### src/rtl/seq_pkg.sv
`default_nettype none
// ============================================================================
//  Module      : seq_pkg
//  Description : Shared state encoding, default widths and ALU opcodes for the
//                ALU/RAM sequencer and the ALU it drives.
//  Revision    : 1.0 - initial release
// ============================================================================
package seq_pkg;

    localparam int c_default_aw  = 8;
    localparam int c_default_dw  = 16;
    localparam int c_default_opw = 5;

    typedef enum logic [2:0] {
        ST_IDLE  = 3'd0,
        ST_READ  = 3'd1,
        ST_WAIT  = 3'd2,
        ST_EXEC  = 3'd3,
        ST_WRITE = 3'd4,
        ST_DONE  = 3'd5
    } seq_state_t;

    // Opcodes understood by the companion ALU
    localparam logic [c_default_opw-1:0] c_alu_add    = 5'd0;
    localparam logic [c_default_opw-1:0] c_alu_sub    = 5'd1;
    localparam logic [c_default_opw-1:0] c_alu_and    = 5'd2;
    localparam logic [c_default_opw-1:0] c_alu_or     = 5'd3;
    localparam logic [c_default_opw-1:0] c_alu_xor    = 5'd4;
    localparam logic [c_default_opw-1:0] c_alu_pass_a = 5'd5;

endpackage
`default_nettype wire

### src/rtl/seq_addr_gen.sv
`default_nettype none
// ============================================================================
//  Module      : seq_addr_gen
//  Description : Pointer / remaining-step tracker for the sequencer; produces
//                ptr, ptr+1, ptr+2 (mod 2^AW) and the last-step flag.
//  Revision    : 1.0 - initial release
// ============================================================================
module seq_addr_gen #(
    parameter int AW = 8
) (
    input  logic          clk,
    input  logic          rst_n,
    input  logic          i_load,
    input  logic [AW-1:0] i_base,
    input  logic [AW-1:0] i_count,
    input  logic          i_step,
    output logic [AW-1:0] o_ptr,
    output logic [AW-1:0] o_ptr_p1,
    output logic [AW-1:0] o_ptr_p2,
    output logic          o_last
);

    localparam logic [AW-1:0] c_one = {{(AW-1){1'b0}}, 1'b1};
    localparam logic [AW-1:0] c_two = c_one + c_one;

    logic [AW-1:0] r_ptr;
    logic [AW-1:0] r_rem;

    always_ff @(posedge clk) begin
        if (!rst_n) begin
            r_ptr <= '0;
            r_rem <= '0;
        end else if (i_load) begin
            r_ptr <= i_base;
            r_rem <= i_count;
        end else if (i_step) begin
            r_ptr <= r_ptr + c_one;
            r_rem <= r_rem - c_one;
        end
    end

    assign o_ptr    = r_ptr;
    assign o_ptr_p1 = r_ptr + c_one;
    assign o_ptr_p2 = r_ptr + c_two;
    // Flag is evaluated before the decrement, so rem==1 means this WRITE is the final one
    assign o_last   = (r_rem == c_one);

endmodule
`default_nettype wire

### src/rtl/alu_ram_sequencer.sv
`default_nettype none
// ============================================================================
//  Module      : alu_ram_sequencer
//  Description : Drives the ALU/dual-port RAM datapath to evaluate
//                mem[p+2] = ALU(mem[p], mem[p+1], op) for count steps.
//                Optional macro SEQ_CYCLE_CNT_EN adds a 16-bit busy-cycle counter.
//  Revision    : 1.0 - initial release
// ============================================================================
module alu_ram_sequencer
    import seq_pkg::*;
#(
    parameter int AW     = c_default_aw,
    parameter int DW     = c_default_dw,
    parameter int OPW    = c_default_opw,
    parameter int RD_LAT = 1
) (
    input  logic           clk,
    input  logic           rst_n,
    input  logic           start,
    input  logic [AW-1:0]  base,
    input  logic [AW-1:0]  count,
    input  logic [OPW-1:0] op,
    output logic           busy,
    output logic           done,
    output logic [AW-1:0]  addra,
    output logic           wea,
    output logic [DW-1:0]  dina,
    input  logic [DW-1:0]  douta,
    output logic [AW-1:0]  addrb,
    input  logic [DW-1:0]  doutb,
    output logic [DW-1:0]  alu_a,
    output logic [DW-1:0]  alu_b,
    output logic [OPW-1:0] alu_op,
    input  logic [DW-1:0]  alu_result
`ifdef SEQ_CYCLE_CNT_EN
    ,
    output logic [15:0]    cycles
`endif
);

    localparam int c_wait_w = (RD_LAT > 1) ? $clog2(RD_LAT) : 1;
    localparam logic [c_wait_w-1:0] c_wait_init = c_wait_w'(RD_LAT - 1);

    seq_state_t          r_state;
    seq_state_t          w_state_next;
    logic [c_wait_w-1:0] r_wait_cnt;
    logic [OPW-1:0]      r_op_lat;
    logic [DW-1:0]       r_alu_a;
    logic [DW-1:0]       r_alu_b;
    logic [OPW-1:0]      r_alu_op;
    logic                r_done;

    logic                w_accept;
    logic                w_load;
    logic                w_step;
    logic [AW-1:0]       w_ptr;
    logic [AW-1:0]       w_ptr_p1;
    logic [AW-1:0]       w_ptr_p2;
    logic                w_last;

    assign w_accept = (r_state == ST_IDLE) && start;
    assign w_load   = w_accept && (count != '0);
    assign w_step   = (r_state == ST_WRITE);

    seq_addr_gen #(
        .AW (AW)
    ) u_addr_gen (
        .clk      (clk),
        .rst_n    (rst_n),
        .i_load   (w_load),
        .i_base   (base),
        .i_count  (count),
        .i_step   (w_step),
        .o_ptr    (w_ptr),
        .o_ptr_p1 (w_ptr_p1),
        .o_ptr_p2 (w_ptr_p2),
        .o_last   (w_last)
    );

    always_ff @(posedge clk) begin
        if (!rst_n) begin
            r_state    <= ST_IDLE;
            r_wait_cnt <= '0;
            r_op_lat   <= '0;
            r_alu_a    <= '0;
            r_alu_b    <= '0;
            r_alu_op   <= '0;
            r_done     <= 1'b0;
        end else begin
            r_state <= w_state_next;
            r_done  <= (r_state == ST_DONE);
            if (w_load) begin
                r_op_lat <= op;
            end
            if (r_state == ST_READ) begin
                r_wait_cnt <= c_wait_init;
            end else if (r_state == ST_WAIT && r_wait_cnt != '0) begin
                r_wait_cnt <= r_wait_cnt - 1'b1;
            end
            if (r_state == ST_EXEC) begin
                r_alu_a  <= douta;
                r_alu_b  <= doutb;
                r_alu_op <= r_op_lat;
            end
        end
    end

    always_comb begin
        w_state_next = r_state;
        case (r_state)
            ST_IDLE: begin
                if (start) begin
                    w_state_next = (count != '0) ? ST_READ : ST_DONE;
                end
            end
            ST_READ:  w_state_next = ST_WAIT;
            ST_WAIT: begin
                if (r_wait_cnt == '0) begin
                    w_state_next = ST_EXEC;
                end
            end
            ST_EXEC:  w_state_next = ST_WRITE;
            ST_WRITE: w_state_next = w_last ? ST_DONE : ST_READ;
            ST_DONE:  w_state_next = ST_IDLE;
            default:  w_state_next = ST_IDLE;
        endcase
    end

    // Read addresses stay up through EXEC so douta/doutb are still valid when captured
    always_comb begin
        addra = '0;
        addrb = '0;
        dina  = '0;
        case (r_state)
            ST_READ, ST_WAIT, ST_EXEC: begin
                addra = w_ptr;
                addrb = w_ptr_p1;
            end
            ST_WRITE: begin
                addra = w_ptr_p2;
                dina  = alu_result;
            end
            default: ;
        endcase
    end

    // Gating with rst_n drops a write whose edge coincides with reset
    assign wea    = (r_state == ST_WRITE) && rst_n;
    assign busy   = (r_state != ST_IDLE);
    assign done   = r_done;
    assign alu_a  = r_alu_a;
    assign alu_b  = r_alu_b;
    assign alu_op = r_alu_op;

`ifdef SEQ_CYCLE_CNT_EN
    logic [15:0] r_cycles;

    always_ff @(posedge clk) begin
        if (!rst_n) begin
            r_cycles <= '0;
        end else if (w_accept) begin
            r_cycles <= '0;
        end else if (busy && r_cycles != 16'hFFFF) begin
            r_cycles <= r_cycles + 16'd1;
        end
    end

    assign cycles = r_cycles;
`endif

endmodule
`default_nettype wire

### config.mk
export PLATFORM = ihp-sg13g2
export DESIGN_NAME = alu_ram_sequencer
export DESIGN_NICKNAME = d
export VERILOG_FILES = /design/src/rtl/seq_pkg.sv /design/src/rtl/seq_addr_gen.sv /design/src/rtl/alu_ram_sequencer.sv
export SDC_FILE = /design/constraint.sdc
export NUM_CORES = 1
export LEC_CHECK = 0
export BUFFER_PORTS_ARGS = -buffer_cell sg13g2_buf_2
export CAP_MARGIN = 10
export CORE_ASPECT_RATIO = 0.5
export CORE_MARGIN = 24
export CORE_UTILIZATION = 51
export DETAILED_ROUTE_END_ITERATION = 6
export PLACE_DENSITY = 0.82
export SETUP_SLACK_MARGIN = 0.1
export SYNTH_ARGS = -nofsm -noshare
export SYNTH_HDL_FRONTEND = slang
export SYNTH_SLANG_ARGS = --single-unit
### constraint.sdc
create_clock -name clk -period 1.6 [get_ports clk]
set_input_delay 0.48 -clock clk [delete_from_list [all_inputs] [get_ports clk]]
set_output_delay 0.48 -clock clk [all_outputs]
set_load 0.01 [all_outputs]
* After elaboration in Yosys (flattened, before gate mapping)
Cells that the tools add are included.
Cells by class: equality and inequality tests 8, reductions and logical operators 11, $add $sub $neg 4, bitwise operators 1, muxes and demuxes 12
Operators by type and width (count):
- 8-bit 2-to-1 mux | 5
- 16-bit 2-to-1 mux | 1
- 8-bit case mux with 2 select lines | 1
- 3-bit case mux with 5 select lines | 1
- 3-bit 2-to-1 mux | 4
- 8-bit by 1-bit adder with 8-bit output, second input constant | 1
- 8-bit by 2-bit adder with 8-bit output, second input constant | 1
- 8-bit by 1-bit equality test with 1-bit output, second input constant | 1
- 8-bit nonzero test | 1
- 8-bit by 1-bit subtractor with 8-bit output, second input constant | 1
- 3-bit by 2-bit equality test with 1-bit output, second input constant | 2
- 3-bit equality test, second input constant | 2
- 1-bit logical AND | 4
- 2-bit inequality test, second input constant | 2
- 3-bit by 1-bit equality test with 1-bit output, second input constant | 1
- 3-bit logical NOT | 1
- 3-bit nonzero test | 1
- 3-bit OR reduction | 1
- 2-bit AND reduction | 1
- 2-bit nonzero test | 1
- 2-bit OR reduction | 1
- 1-bit NOT | 1
- 1-bit subtractor, second input constant | 1
Word-level totals: register bits after elaboration 63, logic and storage cells 45, output and inout bits 72

* Depth between registers and ports, before layout
Gate-level depths: netlist of the first run.
depth in word-level cells 4, depth in mapped cells 7

* Cells and area by module
A second synthesis of the first run with hierarchy kept.
Unflattened totals: cells, all modules 347, area, all modules 6186.8 um2
By module, submodules not included:
- alu_ram_sequencer | area each 4245.4 um2, instances 1, cells each 220, seq. area each 2302.5 um2
- seq_addr_gen | area each 1941.4 um2, instances 1, cells each 127, seq. area each 783.8 um2

* Worst setup path before layout of the first run
Ideal clock, no wire load.
kind flip-flop to output port, start reg r_state[1], end out addra[5], cell stages (with the launch flop) 7, arrival 0.866 ns, buffers on the path 2, slack 0.254 ns, cells stage by stage dfrbpq_1 > nor2_2 > and2_1 > buf_8 > buf_2 > nand2_1 > o21ai_1
Between the ends: longest elaborated chain between the ends 3
Ends and longest elaborated chain:
- from (decl) | RTL line alu_ram_sequencer.sv:44 | seq_state_t r_state;
- from (signal assigned) | RTL line alu_ram_sequencer.sv:90 | r_state <= w_state_next;
- 3-bit by 1-bit equality test with 1-bit output / 3-bit by 2-bit equality test with 1-bit output (equally long branches) | RTL line alu_ram_sequencer.sv:134 | case (r_state)
- 3-bit OR reduction | RTL line alu_ram_sequencer.sv:134
- 8-bit case mux with 2 select lines * | RTL line alu_ram_sequencer.sv:134
- to (decl) | RTL line alu_ram_sequencer.sv:25 | output logic [AW-1:0] addra,
Mark *: on every way between the ends. The rest lies on a longest branch, timed or not.

* Worst setup path after layout of the first run
start reg u_addr_gen.r_ptr[2] (netlist: u_addr_gen.o_ptr[2]), end reg u_addr_gen.r_ptr[7] (netlist: u_addr_gen.o_ptr[7])
Between the ends: longest elaborated chain between the ends 3
Ends and longest elaborated chain:
- from (decl) | RTL line seq_addr_gen.sv:26 | logic [AW-1:0] r_ptr;
- from (signal assigned) | RTL line seq_addr_gen.sv:34 | r_ptr <= i_base;
- from (signal assigned) | RTL line seq_addr_gen.sv:37 | r_ptr <= r_ptr + c_one;
- 8-bit by 1-bit adder with 8-bit output | RTL line seq_addr_gen.sv:37
- 8-bit 2-to-1 mux | RTL line seq_addr_gen.sv:36 | end else if (i_step) begin
- 8-bit 2-to-1 mux | RTL line seq_addr_gen.sv:33 | end else if (i_load) begin
No other way between the ends. The select of a mux whose other input is x is not followed. A chain may end at the register's enable or synchronous reset.

==> run_results.csv, run 1 <==
group,metric,value,unit
die,num_rows,20,
synth,yosysMostFrequentCell,"and2_1",
critical_path,path_max_fanout,3,
run_status,status,"finished with violations",
critical_path,regToRegSetupSlack,-0.11,ns
critical_path,crit_type,"reg2reg",
die,die_y,126,microns
timing,tightest_slew,0.355,ns
clocking,clockBufferDepth,2,
die,core_area,11800,sq um
clocking,htreeDepth,4,
synth,syn-cell-area,6260,sq um
timing,drv_slew,0,
finish,final_cell_area,9430,sq um
clocking,cts.sinks,63,
synth,synth.top_cells.by_area,"dfrbpq_1 (49%), mux2_1 (11%), and2_1 (9.3%), a21oi_1 (4.5%), nand2_1 (3.2%)",
synth,yosys_most_used_dff,"dfrbpq_1",
hold_path,hold_path_depth,2,
hold_path,holdCritStartpoint,"r_wait_cnt",
timing,worst_slack,-0.112,ns
finish,layout-area-overhead-vs-synth,50.6,%
critical_path,end_kind,"flip-flop",
placed_design,dp_hpwl,11800,microns
critical_path,reg2reg_from,"u_addr_gen.o_ptr[2]",
power_and_ir_drop,p_total,4.93,mW
critical_path,worst_ep_arrival_time,1.88,ns
timing,clock_skew,0.00520,ns
power_and_ir_drop,p_leak,242,nW
critical_path,rr_worst_depth,16,
drt,metal3_length,7760,microns
placed_design,place.gp.congestion,0.594,
finish,nNetsFinal,714,
clocking,cts-root-buf,"buf_8",
timing,period_minus_slack,1.71,ns
timing,relSlewSlack,85.8,%
synth,yosysUniqueCellTypes,33,
timing,fin_crit_sh,107,%
timing,finalHoldViolations,0,
hold_path,hold_path_end,"r_wait_cnt",
timing,rsz0062_at_grt,"true",
global_routing,grt_max_degree,17,
power_and_ir_drop,peakVddDrop,0.00907,V
die,io_pins,144,
die,die_w,205,microns
clocking,cts_tree,"built",
global_routing,grt_pass1_vias,3502,
hold_path,hold_path.class,"reg2reg",
drt,wl,17000,microns
finish,drive_gt1_share,34.0,%
finish,diodes,0,
timing,drv_fanout,1,
clocking,cts_buffers,17,
run,cap_violations,0,
critical_path,cp.required,1.76,ns
global_routing,globalRouteTotalUtil,8.32,%
placed_design,place_area,7940,sq um
run_status,violations,"max-fanout violations, negative setup slack",
timing,setup_viol,19,
drt,topRoutingLayerUsed,"Metal5",
synth,synth_top_area_cell,"dfrbpq_1",
power_and_ir_drop,pwr_density_cell,523,nW/um^2
drt,wl_metal2,8550,microns
drt,dr_wl_metal4,692,microns
critical_path,rr_endpoint,"u_addr_gen.o_ptr[7]",
synth,synthTopCellsByCount,"and2_1 (64), dfrbpq_1 (63), mux2_1 (37)",
critical_path,worstSetupStartpointType,"flip-flop",
drt,detail-route-antenna-nets,0,
die,nWellTaps,0,
synth,synth_top_area_share,49.3,%
placed_design,port_buffers,143,
placed_design,preCtsSetupSlack,0.0821,ns
synth,netlist_instances,360,
clocking,postCtsHoldBufs,0,
drt,wl_per_cell,26.5,microns
global_routing,antenna_found_initial,0,
clocking,clk_pin_slew,0.03,ns
timing,fmax,584,MHz
global_routing,grt_pass1_wl,24300,microns
die,start_util,52.9,%
synth,yosys_warnings,1,
synth,ys_seq_area_share,49.3,%
synth,synth_seq_cells,63,
drt,vias_per_cell,5.42,
drt,drtPass1Iterations,5,
global_routing,grt_overflow,0,
clocking,clock_latency,0.29,ns
finish,final_util,79.7,%
die,die-area,25900,sq um
drt,drtIter0Drc,150,
drt,drc,0,
drt,vias,3475,
synth,syn_area_per_cell,17.4,sq um
[metal layers]
metal | GRT usage [%] | vias to the layer above
Metal1 | - | 1767
Metal2 | 20.6 | 1557
Metal5 | 0 | -
Metal4 | 0.0348 | 2
Metal3 | 13.5 | 149
[flip-flops by register name, summed over array words and instances (netlist names)]
| name | count |
|---|---|
| r_state | 3 |
| alu_b | 16 |
| alu_a | 16 |
| done | 1 |
| r_wait_cnt | 1 |
| r_op_lat | 5 |
| alu_op | 5 |
| u_addr_gen.r_rem | 8 |
| u_addr_gen.o_ptr | 8 |
[critical path, cell delays in order, from the launching register on]
cell and delay, ns:
dfrbpq_2 0.20, and3_2 0.18, nand4_1 0.15, buf_1 0.10, buf_1 0.07, buf_1 0.07, buf_1 0.07, buf_1 0.06
buf_1 0.06, buf_1 0.06, buf_1 0.07, buf_1 0.08, buf_1 0.07, buf_1 0.07, and2_1 0.08, o21ai_1 0.11
a21oi_1 0.08
[timing repair]
| item | 4_1_cts | 5_1_grt |
|---|---|---|
| resized for setup | 47 | 19 |
| setup buffers | 32 | 16 |
| pin swaps | 31 | 16 |
| setup endpoints to repair | 33 | 35 |
[how the worst max path moves through the flow]
| stage | from | to | slack [ns] |
|---|---|---|---|
| after floorplan | r_state[1] | addra[5] | 0.25 |
| after global placement | count[6] | u_addr_gen.o_ptr[3] | 0.13 |
| after detailed placement | count[2] | u_addr_gen.o_ptr[0] | 0.08 |
| after CTS | u_addr_gen.o_ptr[1] | addra[7] | -0.05 |
| after global routing | u_addr_gen.o_ptr[2] | u_addr_gen.o_ptr[7] | -0.21 |
| final | u_addr_gen.o_ptr[2] | u_addr_gen.o_ptr[7] | -0.11 |
[logic make-up (layout without fill, tap and decap cells)]
logic type / Yosys count / count (layout) / synth area share, %
multiplexers: 37 / 37 / 10.7
buffers and inverters: 37 / 256 / 6.41
AO/OA/AOI/OAI: 59 / 59 / 9.18
AND/OR/NAND/NOR: 151 / 151 / 21.5
other: 1 / 63 / 0.116
XOR/XNOR: 12 / 12 / 2.78
flip-flops: 63 / 63 / 49.3
[cell type report]
type	count	area, sq um
Sequential cell	63	3100
Multi-Input combinational cell	259	2820
Fill cell	442	2400
Timing Repair Buffer	228	2240
Clock buffer	17	749
Tie cell	63	457
Inverter	10	56.2
Clock inverter	1	5.44
[per-stage QoR]
stage | hold WS (ns) | setup TNS, ns | cells
floorplan | 0.255 | 0 | 422
global placement | 0.266 | 0 | 575
detailed placement | 0.269 | 0 | 575
CTS | 0.277 | -0.335 | 625
global route | 0.308 | -2.46 | 641
finish | 0.276 | -0.790 | 641
[report_power, final]
| part | internal [mW] | switching [mW] | total, mW |
|---|---|---|---|
| clock | 1.49 | 0.564 | 2.06 |
| sequential | 2.25 | 0.0434 | 2.29 |
| combinational | 0.278 | 0.296 | 0.574 |
| total | 4.02 | 0.903 | 4.93 |
[cell usage in the layout (no fill, tap or decap), types with 2 or more instances in the layout]
| master | synthesis | routed |
|---|---|---|
| nor4_1 | 6 | 6 |
| nor3_1 | 5 | 5 |
| nand2_1 | 28 | 22 |
| o21ai_1 | 14 | 14 |
| dfrbpq_2 | 0 | 6 |
| xor2_1 | 6 | 6 |
| dfrbpq_1 | 63 | 57 |
| mux2_1 | 37 | 37 |
| a22oi_1 | 10 | 10 |
| buf_8 | 8 | 15 |
| and2_2 | 0 | 3 |
| nand2_2 | 2 | 8 |
| or2_2 | 1 | 2 |
| buf_16 | 0 | 18 |
| a221oi_1 | 3 | 3 |
| buf_2 | 6 | 154 |
| buf_1 | 12 | 58 |
| tiehi | 1 | 63 |
| nand4_1 | 2 | 2 |
| nand2b_1 | 3 | 3 |
| a21oi_2 | 1 | 3 |
| a21oi_1 | 31 | 29 |
| nor2b_1 | 2 | 2 |
| nand3_1 | 9 | 9 |
| and2_1 | 64 | 61 |
| nor2_2 | 1 | 5 |
| nand3b_1 | 3 | 3 |
| nor2_1 | 18 | 14 |
| inv_1 | 9 | 10 |
| xnor2_1 | 6 | 6 |
Note: power is estimated with default switching activity, not from simulation.
==> run 2: changes to the inputs <==
--- a/config.mk
+++ b/config.mk
@@ -8,10 +8,10 @@
 export BUFFER_PORTS_ARGS = -buffer_cell sg13g2_buf_2
 export CAP_MARGIN = 10
 export CORE_ASPECT_RATIO = 0.5
-export CORE_MARGIN = 24
-export CORE_UTILIZATION = 51
+export CORE_UTILIZATION = 46
 export DETAILED_ROUTE_END_ITERATION = 6
-export PLACE_DENSITY = 0.82
+export GPL_TIMING_DRIVEN = 0
+export PLACE_DENSITY = 0.78
 export SETUP_SLACK_MARGIN = 0.1
 export SYNTH_ARGS = -nofsm -noshare
 export SYNTH_HDL_FRONTEND = slang
==> constraint.sdc (replaced) <==
create_clock -name clk -period 1.4 [get_ports clk]
set_input_delay 0.42 -clock clk [delete_from_list [all_inputs] [get_ports clk]]
set_output_delay 0.42 -clock clk [all_outputs]
set_load 0.01 [all_outputs]
==> run 2 against run 1 <==
Against the previous run: the flow still finishes with violations (max-fanout violations, negative setup slack); non-clock buffer count grew 31; clock skew grew 0.0019 ns; sequential power grew 14%; combinational power grew 65%; design area grew 10%; count of clock-buffer cells in the layout is the same; hold slack gained 0.032 ns; worst setup slack lost 0.28 ns; largest power group unchanged; highest routed layer unchanged.
==> run_results.csv, run 2 (same netlist as run 1, synthesis figures left out) <==
group,metric,value,unit
timing,worst_slack,-0.394,ns
finish,final_cells,672,
clocking,cts_tree,"built",
power_and_ir_drop,p_leak,294,nW
timing,rsz0062_at_grt,"true",
timing,drv_fanout,1,
critical_path,path_max_fanout,5,
timing,setup_viol,36,
critical_path,crit_path_top_delay_cell,"dfrbpq_1",
die,start_util,47.9,%
die,die_w,200,microns
critical_path,cp-startpoint,"u_addr_gen.o_ptr[1]",
finish,final_cell_mix,"buf_2 (153), buf_1 (64), tiehi (63), and2_1 (61), dfrbpq_1 (59)",
drt,detail-route-antenna-nets,0,
drt,vias_per_cell,5.67,
power_and_ir_drop,p_total,5.95,mW
die,num_rows,21,
clocking,clock_latency,0.29,ns
critical_path,regToRegSetupSlack,-0.32,ns
finish,nFillCells,442,
timing,fmax,557,MHz
drt,wl,19100,microns
finish,final_common_cell,"buf_2",
drt,wl_per_cell,28.5,microns
global_routing,grt_overflow,0,
timing,fin_crit_sh,128,%
run_status,status,"finished with violations",
run,cap_violations,0,
drt,metal3_length,7850,microns
clocking,clk_pin_slew,0.03,ns
critical_path,reg2reg_from,"u_addr_gen.o_ptr[1]",
critical_path,worst_ep_arrival_time,1.37,ns
finish,multi_input_area,2840,sq um
finish,seq_area,3090,sq um
finish,diodes,0,
global_routing,antenna_found_initial,0,
finish,layout-area-overhead-vs-synth,65.7,%
critical_path,crit_type,"reg2out",
run_status,violations,"max-fanout violations, negative setup slack",
critical_path,worstSetupStartpointType,"flip-flop",
critical_path,path_depth,9,
drt,drtPass1Iterations,4,
critical_path,end_kind,"primary output",
clocking,htreeDepth,4,
timing,final.setup.tns,-9.19,ns
placed_design,place.gp.congestion,0.606,
timing,finalHoldViolations,0,
clocking,cts.sinks,63,
drt,wl_metal2,9590,microns
critical_path,cp.required,0.98,ns
finish,drive_gt1_share,35.7,%
placed_design,port_buffers,142,
die,nWellTaps,0,
power_and_ir_drop,pwr_density_cell,574,nW/um^2
timing,period_minus_slack,1.79,ns
global_routing,grt_max_degree,17,
clocking,cts_buffers,17,
die,die-area,23500,sq um
die,die_y,117,microns
drt,dr_wl_metal4,1580,microns
die,io_pins,144,
drt,vias,3813,
placed_design,dp.cells,587,
clocking,clockBufferDepth,2,
critical_path,rr_worst_depth,18,
critical_path,path_cells,"buf_8 -> buf_16 -> buf_1 -> buf_8 -> buf_16 -> nand3_1 -> xor2_1 -> o21ai_1 -> buf_2",
power_and_ir_drop,peakVddDrop,0.0104,V
critical_path,rr_endpoint,"u_addr_gen.o_ptr[7]",
timing,tightest_slew,0.271,ns
critical_path,crit_family,"buffers and inverters",
timing,clock_skew,0.00714,ns
timing,relSlewSlack,89.2,%
global_routing,globalRouteTotalUtil,9.57,%
drt,drtIter0Drc,256,
global_routing,grt_pass1_wl,25600,microns
placed_design,dp_hpwl,11300,microns
global_routing,grt_pass1_vias,3713,
clocking,postCtsHoldBufs,0,
critical_path,max_stage_delay,0.20,ns
drt,drc,0,
critical_path,crit_buf_inv,6,
finish,nNetsFinal,745,
critical_path,crit_path_end,"addra[4]",
timing,drv_slew,0,
hold_path,hold_path.class,"in2reg",
clocking,cts-root-buf,"buf_8",
die,core_area,13100,sq um
## run 2: area by class of cell
type	count	area share (%)
buffer	27	5.07
inverter	10	0.542
clock buffer	17	7.22
clock inverter	1	0.0525
timing repair buffer	232	25.5
tie	63	4.41
multi-input combinational	259	27.4
sequential	63	29.8
## run 2: worst min path at each step
stage / start / endpoint / slack [ns] / depth (start not counted)
after floorplan: r_wait_cnt / r_wait_cnt / 0.25 / 2
after global placement: r_wait_cnt / r_wait_cnt / 0.27 / 2
after detailed placement: r_wait_cnt / r_wait_cnt / 0.28 / 2
after CTS: r_wait_cnt / r_wait_cnt / 0.28 / 2
after global routing: op[1] / r_op_lat[1] / 0.29 / 3
final: op[1] / r_op_lat[1] / 0.31 / 3
## run 2: metal layers
layer | GRT usage (%) | part of all wire, %
Metal5 | 0 | 0.53
Metal4 | 0.265 | 8.2
Metal3 | 14.9 | 41
Metal2 | 24.1 | 50
## run 2: worst reg2reg max path, stage delays in order, from the launching register on
cell and delay, ns:
dfrbpq_1 0.20, buf_8 0.09, buf_16 0.07, and3_1 0.14, buf_8 0.08, nand4_1 0.13, buf_1 0.10, buf_1 0.06
buf_1 0.06, buf_1 0.06, buf_1 0.06, buf_1 0.06, buf_1 0.06, buf_1 0.07, buf_1 0.07, buf_1 0.08
and2_1 0.07, o21ai_1 0.08, a21oi_1 0.07
## run 2: repair_timing
action,4_1_cts,5_1_grt
setup buffers,42,25
endpoints found under the setup margin,61,66
pin swaps,30,29
resized for setup,87,32
## run 2: through the flow
stage	hold slack, ns	area [sq um]	utilization, %	worst slack [ns]
floorplan	0.255	6710	-	0.114
global placement	0.269	8000	61.2	-0.103
detailed placement	0.275	8160	62.5	-0.512
CTS	0.282	9940	76.0	-0.328
global route	0.294	10400	79.4	-0.487
finish	0.308	10400	79.4	-0.394
## run 2: where the power goes
group,switching (mW),internal [mW]
registers,0.0543,2.57
logic,0.426,0.520
clock network,0.675,1.71
total,1.16,4.80
